### src/rtl/ascon_patch_fetch.sv
// Patch fetch front-end for the ASCON decryption stage: a small fully-associative
// patch cache, refilled beat by beat from a narrow patch memory on a miss.
module ascon_patch_fetch #(
  parameter int PATCH_WIDTH          = 320,
  parameter int PATCH_MEM_ADDR_WIDTH = 16,
  parameter int MEM_WIDTH            = 64,
  parameter int CACHE_ENTRIES        = 2,
  localparam int BEATS   = PATCH_WIDTH / MEM_WIDTH,
  localparam int CNT_W   = (BEATS > 1) ? $clog2(BEATS) : 1,
  localparam int IDX_W   = (CACHE_ENTRIES > 1) ? $clog2(CACHE_ENTRIES) : 1,
  localparam int MADDR_W = PATCH_MEM_ADDR_WIDTH + CNT_W
) (
  input  logic                            clk_core_slow_i,
  input  logic                            rst_i,
  input  logic                            flush_i,
  input  logic                            req_valid_i,
  input  logic [PATCH_MEM_ADDR_WIDTH-1:0] req_addr_i,
  output logic                            req_ready_o,
  output logic                            patch_valid_o,
  output logic [PATCH_WIDTH-1:0]          patch_o,
  output logic                            mem_req_o,
  output logic [MADDR_W-1:0]              mem_addr_o,
  input  logic                            mem_gnt_i,
  input  logic                            mem_rvalid_i,
  input  logic [MEM_WIDTH-1:0]            mem_rdata_i
);

  typedef enum logic [1:0] {S_IDLE, S_REQ, S_WAIT, S_FILL} state_t;

  state_t                          state_q, state_d;
  logic [PATCH_MEM_ADDR_WIDTH-1:0] addr_q, addr_d;
  logic [CNT_W-1:0]                cnt_q, cnt_d;
  logic [PATCH_WIDTH-1:0]          line_q;
  logic [CACHE_ENTRIES-1:0]        valid_q;
  logic [PATCH_MEM_ADDR_WIDTH-1:0] tag_q  [CACHE_ENTRIES];
  logic [PATCH_WIDTH-1:0]          data_q [CACHE_ENTRIES];
  logic [IDX_W-1:0]                rr_q;
  logic                            flushed_q;
  logic [PATCH_WIDTH-1:0]          patch_q;
  logic                            patch_valid_q;

  logic [CACHE_ENTRIES-1:0]        tag_match;
  logic [IDX_W-1:0]                hit_idx;
  logic [IDX_W-1:0]                rr_next;
  logic                            accept;
  logic                            hit;
  logic                            beat_done;
  logic                            last_beat;
  logic                            install;

  genvar gi;
  generate
    for (gi = 0; gi < CACHE_ENTRIES; gi++) begin : g_lookup
      assign tag_match[gi] = valid_q[gi] && (tag_q[gi] == req_addr_i);
    end
  endgenerate

  // Lowest matching index wins should two entries ever share a tag.
  always_comb begin
    hit_idx = '0;
    for (int i = CACHE_ENTRIES - 1; i >= 0; i--) begin
      if (tag_match[i]) hit_idx = IDX_W'(i);
    end
  end

  assign accept    = req_valid_i && (state_q == S_IDLE);
  assign hit       = accept && (|tag_match) && !flush_i;
  assign beat_done = (state_q == S_WAIT) && mem_rvalid_i;
  assign last_beat = (cnt_q == CNT_W'(BEATS - 1));
  // A flush seen anywhere during the fetch (or in the fill cycle) vetoes the install.
  assign install   = (state_q == S_FILL) && !flushed_q && !flush_i;
  assign rr_next   = (rr_q == IDX_W'(CACHE_ENTRIES - 1)) ? '0 : rr_q + IDX_W'(1);

  assign patch_o       = patch_q;
  assign patch_valid_o = patch_valid_q;

  always_comb begin
    state_d     = state_q;
    addr_d      = addr_q;
    cnt_d       = cnt_q;
    req_ready_o = 1'b0;
    mem_req_o   = 1'b0;
    mem_addr_o  = '0;
    case (state_q)
      S_IDLE: begin
        req_ready_o = 1'b1;
        if (accept && !hit) begin
          addr_d  = req_addr_i;
          cnt_d   = '0;
          state_d = S_REQ;
        end
      end
      S_REQ: begin
        mem_req_o  = 1'b1;
        mem_addr_o = {addr_q, cnt_q};
        if (mem_gnt_i) state_d = S_WAIT;
      end
      S_WAIT: begin
        if (mem_rvalid_i) begin
          if (last_beat) begin
            state_d = S_FILL;
          end else begin
            cnt_d   = cnt_q + CNT_W'(1);
            state_d = S_REQ;
          end
        end
      end
      S_FILL: begin
        state_d = S_IDLE;
      end
      default: begin
        state_d = S_IDLE;
      end
    endcase
  end

  always_ff @(posedge clk_core_slow_i) begin
    if (rst_i) begin
      state_q       <= S_IDLE;
      addr_q        <= '0;
      cnt_q         <= '0;
      valid_q       <= '0;
      rr_q          <= '0;
      flushed_q     <= 1'b0;
      patch_q       <= '0;
      patch_valid_q <= 1'b0;
    end else begin
      state_q       <= state_d;
      addr_q        <= addr_d;
      cnt_q         <= cnt_d;
      patch_valid_q <= 1'b0;
      if (hit) begin
        patch_q       <= data_q[hit_idx];
        patch_valid_q <= 1'b1;
      end else if (state_q == S_FILL) begin
        patch_q       <= line_q;
        patch_valid_q <= 1'b1;
      end
      flushed_q <= accept ? 1'b0 : (flushed_q | flush_i);
      if (flush_i) begin
        valid_q <= '0;
      end else if (install) begin
        valid_q[rr_q] <= 1'b1;
        rr_q          <= rr_next;
      end
    end
  end

  // Line assembly and cache payload storage carry no reset; validity is tracked above.
  always_ff @(posedge clk_core_slow_i) begin
    if (!rst_i) begin
      if (beat_done) begin
        for (int b = 0; b < BEATS; b++) begin
          if (cnt_q == CNT_W'(b)) line_q[b*MEM_WIDTH +: MEM_WIDTH] <= mem_rdata_i;
        end
      end
      if (install) begin
        tag_q[rr_q]  <= addr_q;
        data_q[rr_q] <= line_q;
      end
    end
  end

endmodule

### config.mk
export PLATFORM = asap7
export DESIGN_NAME = ascon_patch_fetch
export DESIGN_NICKNAME = d
export VERILOG_FILES = /design/src/rtl/ascon_patch_fetch.sv
export SDC_FILE = /design/constraint.sdc
export NUM_CORES = 1
export LEC_CHECK = 0
export BUFFER_PORTS_ARGS = -buffer_cell BUFx2_ASAP7_75t_R
export CORE_MARGIN = 2.5
export CORE_UTILIZATION = 56
export CORNER = BC
export CTS_CLUSTER_SIZE = 20
export DETAILED_ROUTE_END_ITERATION = 8
export PLACE_DENSITY = 0.84
export SYNTH_ARGS = -nofsm -noshare
export SYNTH_HDL_FRONTEND = slang
export SYNTH_SLANG_ARGS = --single-unit
### constraint.sdc
# times in ps, capacitances in fF
create_clock -name clk_core_slow_i -period 210 [get_ports clk_core_slow_i]
set_input_delay 10.5 -clock clk_core_slow_i [delete_from_list [all_inputs] [get_ports clk_core_slow_i]]
set_output_delay 10.5 -clock clk_core_slow_i [all_outputs]
set_load 1 [all_outputs]
; Yosys cells after proc, flatten, opt, wreduce, memory -nomap -nowiden
; Memories as Yosys holds them, arrays and structs flattened.
; Index checks and enable logic that the tools add are counted.
[word_totals]
out_inout_bits = 342
n_memories = 2
elab_cells = 89
ram_bits = 672
reg_bits = 666
[op_classes]
order_cmp = 2
n_eq_ne = 13
n_mux = 24
reduce_logical = 29
bitwise = 4
n_addsub = 2
[memory_table]
columns = memory, depth, word_bits, rd, rd_clocked_by_memory_dff, write_ports, line_no
row1 = data_q, 2, 320, 1, 0, 1, 36  ; logic [PATCH_WIDTH-1:0] data_q [CACHE_ENTRIES];
row2 = tag_q, 2, 16, 2, 0, 1, 35  ; logic [PATCH_MEM_ADDR_WIDTH-1:0] tag_q [CACHE_ENTRIES];
[op_table]
columns = cell, n
row1 = $mux 320, 2
row2 = $eq 16x16->1, 2
row3 = $mux 19, 1
row4 = $reduce_and 3->1, 6
row5 = $mux 1, 11
row6 = $logic_and 1x1->1, 10
row7 = $mux 3, 3
row8 = $mux 2, 4
row9 = $pmux 2 s4, 1
row10 = $eq 3x2->1 const B, 2
row11 = $ne 2x2->1 const B, 3
row12 = $pmux 3 s2, 1
row13 = $reduce_or 2->1, 3
row14 = $eq 2x2->1 const B, 2
row15 = $reduce_and 2->1, 2
row16 = $reduce_and 4->1, 1
row17 = $reduce_bool 2->1, 2
row18 = $add 3x1->3 const B, 1
row19 = $eq 3x1->1 const B, 1
row20 = $eq 3x3->1 const B, 1
row21 = $logic_not 1->1, 3
row22 = $logic_not 3->1, 1
row23 = $eq 2x1->1 const B, 1
row24 = $logic_not 2->1, 1
row25 = 8 further kinds, 9

; Depth between registers and ports, before layout
; Gate-level depths: netlist (run 1).
[depth]
depth_word = 9
mapped_depth = 10
ltp_nobuf = 6

; Least setup slack after synthesis (run 1)
; No wires, ideal clock.
[synth_timing]
path_type = register to register
startpoint = memory tag_q[0][11]
endpoint = register patch_q[273] (netlist: patch_o[273])
arrival_ps = 231.4
path_slack_ps = -36.8
path_buffers = 3
period_less_slack_ps = 246.8
setup_ps = 15.4
required_time_ps = 194.6
path_stages_with_launch = 10
cell_sequence = DFFHQNx1 OR2x2 AND4x1 AND3x1 BUFx3 BUFx3 BUFx3 AO211x2 AO211x2 AND4x1
[synth_lines]
columns = element, line_no
row1 = start: declaration, 35
row2 = end signal: assignment, 133  ; patch_q <= data_q[hit_idx];
row3 = end signal: assignment, 136  ; patch_q <= line_q;
row4 = end: declaration, 39  ; logic [PATCH_WIDTH-1:0] patch_q;

==> results.sh, run 1 <==
export IMPL_status="finished with violations"
export IMPL_violations="setup timing"
export IMPL_antenna_left=0
export IMPL_route_m3_wl_mm=14.0
export IMPL_relSlewSlack=0.515
export IMPL_cts_max_level=3
export IMPL_clkTransAtPathRegs_ps=15
export IMPL_crit_path_max_fanout=26
export IMPL_clock_latency_ps=81
export IMPL_cts_root_buf="BUFx16f"
export IMPL_drt_first_iter_violations=2051
export IMPL_netlist_area_mm2=0.00102
export IMPL_hold_class="input port to register"
export IMPL_die_w_um=47.7
export IMPL_grt_overflow_total=0
export IMPL_timing_critical_path_from_type="register"
export IMPL_stdcell_count=8679
export IMPL_remaining_drc_errors=0
export IMPL_cp_arrival_ps=352
export IMPL_tns_ps=-32891
export IMPL_core_mm2=0.00181
export IMPL_tightestPinTransition_ps=155
export IMPL_routed_top_layer="M7"
export IMPL_wl_per_cell_um=3.45
export IMPL_layout_setup_ws_ps=-70.9
export IMPL_post_synth_top_area_cell="DFFHQNx1"
export IMPL_portBuffers=427
export IMPL_dp_cells=8156
export IMPL_max_cap_viol_count=0
export IMPL_slew_violations=0
export IMPL_gp_congestion=0.615
export IMPL_ys_top_cells_by_count="DFFHQNx1, NAND2x1, INVx1, BUFx2, OA21x2"
export IMPL_synth_fp_nets=7620
export IMPL_worst_ir_drop_vdd_mv=11.7
export IMPL_yosysWarnings=1
export IMPL_clock_sinks=1338
export IMPL_hold_slack_ps=13.6
export IMPL_crit_required_ps=281
export IMPL_first_pass_iters=5
export IMPL_nFillCells=7417
export IMPL_m2_length_mm=8.56
export IMPL_start_util=0.564
export IMPL_vias=77000
export IMPL_die_y_um=47.7
export IMPL_regArea_um2=390
export IMPL_cts_buffers=77
export IMPL_cts_tree="done"
export IMPL_diodes=0
export IMPL_ys_top_cells_by_area="DFFHQNx1, AO211x2, NAND2x1"
export IMPL_placementRows=157
export IMPL_grt_pass1_wl_mm=42.1
export IMPL_wl_mm=30.0
export IMPL_place_hpwl_mm=19.8
export IMPL_cellPowerDensity_mw_per_mm2=20000
export IMPL_yosysTopAreaCellShare=0.383
export IMPL_layout_nets=8358
export IMPL_rsz0062_at_grt="yes"
export IMPL_end_kind="register"
export IMPL_grt_total_usage=0.149
export IMPL_area_growth_pct=13.0
export IMPL_yosysMostFrequentCell="DFFHQNx1"
export IMPL_first_global_vias=67700
export IMPL_synthArstFlopShare=0
export IMPL_drive_above_1_share=0.358
export IMPL_post_place_ws_ps=-59.0
export IMPL_finClkSkew_ps=10.9
export IMPL_die_area_mm2=0.00227
export IMPL_setup_viol=1274
export IMPL_ys_seq_area_frac=0.383
export IMPL_synth_cell_types=32
export IMPL_syn_inst=7534
export IMPL_boundaryPins=428
export IMPL_syn_area_per_cell_um2=0.135
export IMPL_fmax_ghz=3.56
export IMPL_path_class="register to register"
export IMPL_cellLeakagePower_nw=799
export IMPL_fin_crit_sh=1.34
export IMPL_synth_top_flop_cell="DFFHQNx1"
export IMPL_cts_buffer_depth=3
export IMPL_finalHoldViolations=0
export IMPL_multi_input_area_um2=524
export IMPL_synth_seq_cells=1338
export IMPL_viasPerCell=8.87
export IMPL_grt_max_degree=69
export IMPL_dr_wl_m4_mm=5.38
export IMPL_finalCriticalPeriod_ps=281
worst max-delay path, stage by stage, from the launching register on:
cell      delay [ps]
DFFHQNx1          42
XOR2x2            28
AND4x2            31
BUFx6f            15
NAND3x2           11
BUFx4f            20
BUFx6f            19
BUFx12f           19
OR3x1             29
AO211x2           18
AND4x1            12
through the flow:
stage	power, mW	area, um2	util
floorplan	13.8	1020	-
global placement	14.4	1070	0.593
detailed placement	14.4	1070	0.593
CTS	22.9	1140	0.634
global route	23.3	1150	0.638
finish	23.0	1150	0.638
power by group:
part	internal [mW]	switching (mW)
logic	1.37	1.45
clock network	5.13	3.49
registers	10.9	0.648
area by class of cell:
class | instances | area share
tap | 393 | 0.00995
clock inverter | 4 | 0.000873
multi-input combinational | 4399 | 0.455
timing repair buffer | 1461 | 0.127
clock buffer | 89 | 0.0309
sequential | 1338 | 0.339
inverter | 995 | 0.0379
repair_timing:
action                                  4_1_cts  5_1_grt
endpoints found under the hold margin       445        0
resized for setup                           103       94
pin swaps                                    11       91
hold buffers                                364        0
gates cloned                                 13       15
endpoints found under the setup margin     1112     1315
setup buffers                                26       13
path summary, 6_finish.rpt:
check,from,endpoint,slack (ps),depth (start not counted)
worst max register to register,tag_q[0][6]$_DFFE_PP_,patch_o[103]$_SDFFE_PP0P_,-71,10
worst min-delay path,mem_rdata_i[42],line_q[234]$_DFFE_PP_,14,6
worst min register to register,line_q[287]$_DFFE_PP_,patch_o[287]$_SDFFE_PP0P_,43,2
worst max-delay path,tag_q[0][6]$_DFFE_PP_,patch_o[103]$_SDFFE_PP0P_,-71,10
sequential cells by signal (all words and copies together), names as in the netlist:
register       flops
line_q           320
valid_q            2
tag_q             32
state_q            2
patch_valid_o      1
addr_q            16
rr_q               1
data_q           640
cnt_q              3
flushed_q          1
patch_o          320
placed cells by master (no fill, tap or decap), drive strengths merged:
| cell | instances |
|---|---|
| AO211 | 656 |
| OR3 | 327 |
| INV | 997 |
| OA22 | 1 |
| AO21 | 323 |
| NOR2 | 329 |
| AND2 | 5 |
| NAND2 | 1000 |
| OAI21 | 4 |
| NAND3 | 4 |
| XOR2 | 24 |
| AND4 | 333 |
| XNOR2 | 3 |
| AO32 | 2 |
| OAI22 | 1 |
| NOR3 | 1 |
| AND3 | 36 |
| AND5 | 1 |
| AOI21 | 4 |
| BUF | 1550 |
| AO221 | 322 |
| DFFHQN | 1338 |
| OR4 | 322 |
| CKINVDC | 2 |
| OA211 | 20 |
| OA21 | 675 |
| OR2 | 6 |
metal layers:
| metal | up-vias | GRT usage |
|---|---|---|
| M6 | 25 | 0.000590 |
| M1 | 27300 | - |
| M7 | - | 0.00330 |
| M5 | 57 | 0.0592 |
| M3 | 7432 | 0.296 |
| M4 | 1126 | 0.0628 |
| M2 | 41100 | 0.311 |
kinds of logic after synthesis:
logic type,count (synthesis),share of synthesized area
AOI/OAI and AO/OA,2008,0.295
xor gates and xnor gates,27,0.00428
buffers and inverters,1798,0.105
DFF,1338,0.383
and+or+nand+nor,2363,0.213
(Power assumes the default switching activity.)
==> run 2, diff against run 1 <==
--- a/config.mk
+++ b/config.mk
@@ -7,11 +7,11 @@
 export LEC_CHECK = 0
 export BUFFER_PORTS_ARGS = -buffer_cell BUFx2_ASAP7_75t_R
 export CORE_MARGIN = 2.5
-export CORE_UTILIZATION = 56
+export CORE_UTILIZATION = 51
 export CORNER = BC
 export CTS_CLUSTER_SIZE = 20
 export DETAILED_ROUTE_END_ITERATION = 8
-export PLACE_DENSITY = 0.84
+export PLACE_DENSITY = 0.76
 export SYNTH_ARGS = -nofsm -noshare
 export SYNTH_HDL_FRONTEND = slang
 export SYNTH_SLANG_ARGS = --single-unit
==> run 2 against run 1 <==
Against the previous run: the flow still finishes with violations (setup timing); global-route usage shrank 1.4 points; sequential power is essentially flat; die area grew 8.8%; via count shrank 2.0%; design area shrank 0.53%; critical path depth shrank 2; total power shrank 0.53%; critical path type unchanged; sequential share of layout area grew 0.18 points; wire length shrank 1.8%.
==> results.sh, run 2 (synthesized netlist as in run 1, its figures left out) <==
export IMPL_top_register="data_q"
export IMPL_boundaryPins=428
export IMPL_layout_setup_ws_ps=-61.2
export IMPL_clock_latency_ps=80
export IMPL_drt_first_iter_violations=1908
export IMPL_grt_pass1_wl_mm=41.5
export IMPL_status="finished with violations"
export IMPL_slew_violations=0
export IMPL_crit_path_max_fanout=17
export IMPL_cts_max_level=3
export IMPL_routed_top_layer="M7"
export IMPL_setup_viol=1036
export IMPL_dr_wl_m4_mm=5.28
export IMPL_m2_length_mm=9.37
export IMPL_clkTransAtPathRegs_ps=13
export IMPL_power_mw=22.9
export IMPL_antenna_left=0
export IMPL_layout_nets=8329
export IMPL_cts_buffer_depth=3
export IMPL_fmax_ghz=3.69
export IMPL_placementRows=164
export IMPL_cts_root_buf="BUFx16f"
export IMPL_cts_tree="done"
export IMPL_tightestPinTransition_ps=268
export IMPL_final_cell_mix="DFFHQNx1, NAND2x1, INVx1"
export IMPL_first_pass_iters=6
export IMPL_vias=75500
export IMPL_finalCriticalPeriod_ps=271
export IMPL_hold_path_depth=6
export IMPL_portBuffers=427
export IMPL_hold_class="input port to register"
export IMPL_fin_crit_sh=1.29
export IMPL_hold_end="line_q[72]$_DFFE_PP_"
export IMPL_cp_arrival_ps=336
export IMPL_die_area_mm2=0.00247
export IMPL_worstHoldStart="mem_rdata_i[8]"
export IMPL_die_y_um=49.7
export IMPL_end_kind="register"
export IMPL_reg2regPathDepth=8
export IMPL_cellLeakagePower_nw=784
export IMPL_timing_rr_start="tag_q[0][1]$_DFFE_PP_"
export IMPL_clock_sinks=1338
export IMPL_largest_register_ffs=640
export IMPL_remaining_drc_errors=0
export IMPL_die_w_um=49.7
export IMPL_wl_mm=29.4
export IMPL_drive_above_1_share=0.356
export IMPL_violations="setup timing"
export IMPL_finalHoldViolations=0
export IMPL_rsz0062_at_grt="yes"
export IMPL_tns_ps=-25751
export IMPL_start_util=0.515
export IMPL_core_mm2=0.00198
export IMPL_postLayoutCoreUtil=0.579
export IMPL_grt_max_degree=112
export IMPL_cts_buffers=78
export IMPL_timing_critical_path_from_type="register"
export IMPL_dpl_instance_area_mm2=0.00107
export IMPL_cellPowerDensity_mw_per_mm2=20000
export IMPL_worst_ir_drop_vdd_mv=10.7
export IMPL_first_global_vias=65300
export IMPL_final_common_cell="DFFHQNx1"
export IMPL_ff2ff_setup_slack_ps=-61
export IMPL_wl_per_cell_um=3.39
export IMPL_viasPerCell=8.70
export IMPL_crit_required_ps=275
export IMPL_area_growth_pct=12.4
export IMPL_diodes=0
export IMPL_grt_overflow_total=0
export IMPL_max_cap_viol_count=0
export IMPL_hold_slack_ps=8.70
export IMPL_finClkSkew_ps=10.3
export IMPL_r2r_end="patch_o[218]$_SDFFE_PP0P_"
export IMPL_route_m3_wl_mm=13.3
export IMPL_place_hpwl_mm=20.0
export IMPL_grt_total_usage=0.135
export IMPL_postLayoutCellArea_mm2=0.00115
export IMPL_relSlewSlack=0.164
export IMPL_path_class="register to register"
export IMPL_gp_congestion=0.599
## run 2: area by class of cell
type	instances	area, um2
inverters	995	43.7
multi-input cells	4398	524
repair buffers	1432	140
clock buffers	88	33.9
clock inverters	11	3.03
flip-flops and latches	1338	390
fillers	8816	832
well taps	411	12.0
## run 2: how the worst max path moves through the flow
stage	startpoint	slack [ps]	end	depth (start not counted)
after CTS	tag_q[0][1]$_DFFE_PP_	-57	patch_o[39]$_SDFFE_PP0P_	8
after detailed placement	tag_q[0][2]$_DFFE_PP_	-60	patch_o[223]$_SDFFE_PP0P_	8
after global placement	tag_q[0][2]$_DFFE_PP_	-55	patch_o[224]$_SDFFE_PP0P_	8
after global routing	tag_q[0][6]$_DFFE_PP_	-69	patch_o[101]$_SDFFE_PP0P_	10
after floorplan	tag_q[0][12]$_DFFE_PP_	-32	patch_o[273]$_SDFFE_PP0P_	9
final	tag_q[0][1]$_DFFE_PP_	-61	patch_o[218]$_SDFFE_PP0P_	8
## run 2: routing by layer
| metal | up-vias | global-route usage |
|---|---|---|
| M1 | 27200 | - |
| M2 | 40800 | 0.302 |
| M3 | 6536 | 0.260 |
| M4 | 845 | 0.0593 |
| M5 | 30 | 0.0405 |
| M6 | 16 | 0.000173 |
| M7 | - | 0.000178 |
## run 2: power breakdown
group          leakage [nW]  internal (mW)  switching (mW)
clock network          36.6           4.92            3.61
logic                   540           1.38            1.43
registers               208           10.9           0.627
total                   784           17.2            5.67
## run 2: metrics by stage
step                      worst slack (ps)  instances
after floorplan                      -31.8       7534
after global placement               -54.9       8171
after detailed placement             -59.8       8171
after CTS                            -57.0       8665
after global routing                 -68.5       8673
final                                -61.2       8673
## run 2: timing repair
action,CTS,global route
cloned,4,6
hold endpoints to repair,456,0
setup buffers,9,3
resized for setup,98,25
hold buffers,382,0
pin swaps,61,45
endpoints found under the setup margin,1033,1172
## run 2: critical path: stages (launching register included)
cell,delay [ps]
DFFHQNx1,41
XOR2x2,25
OA211x2,34
NAND3x2,17
OA22x2,28
BUFx3,27
BUFx6f,25
AO211x2,24
AND4x1,22
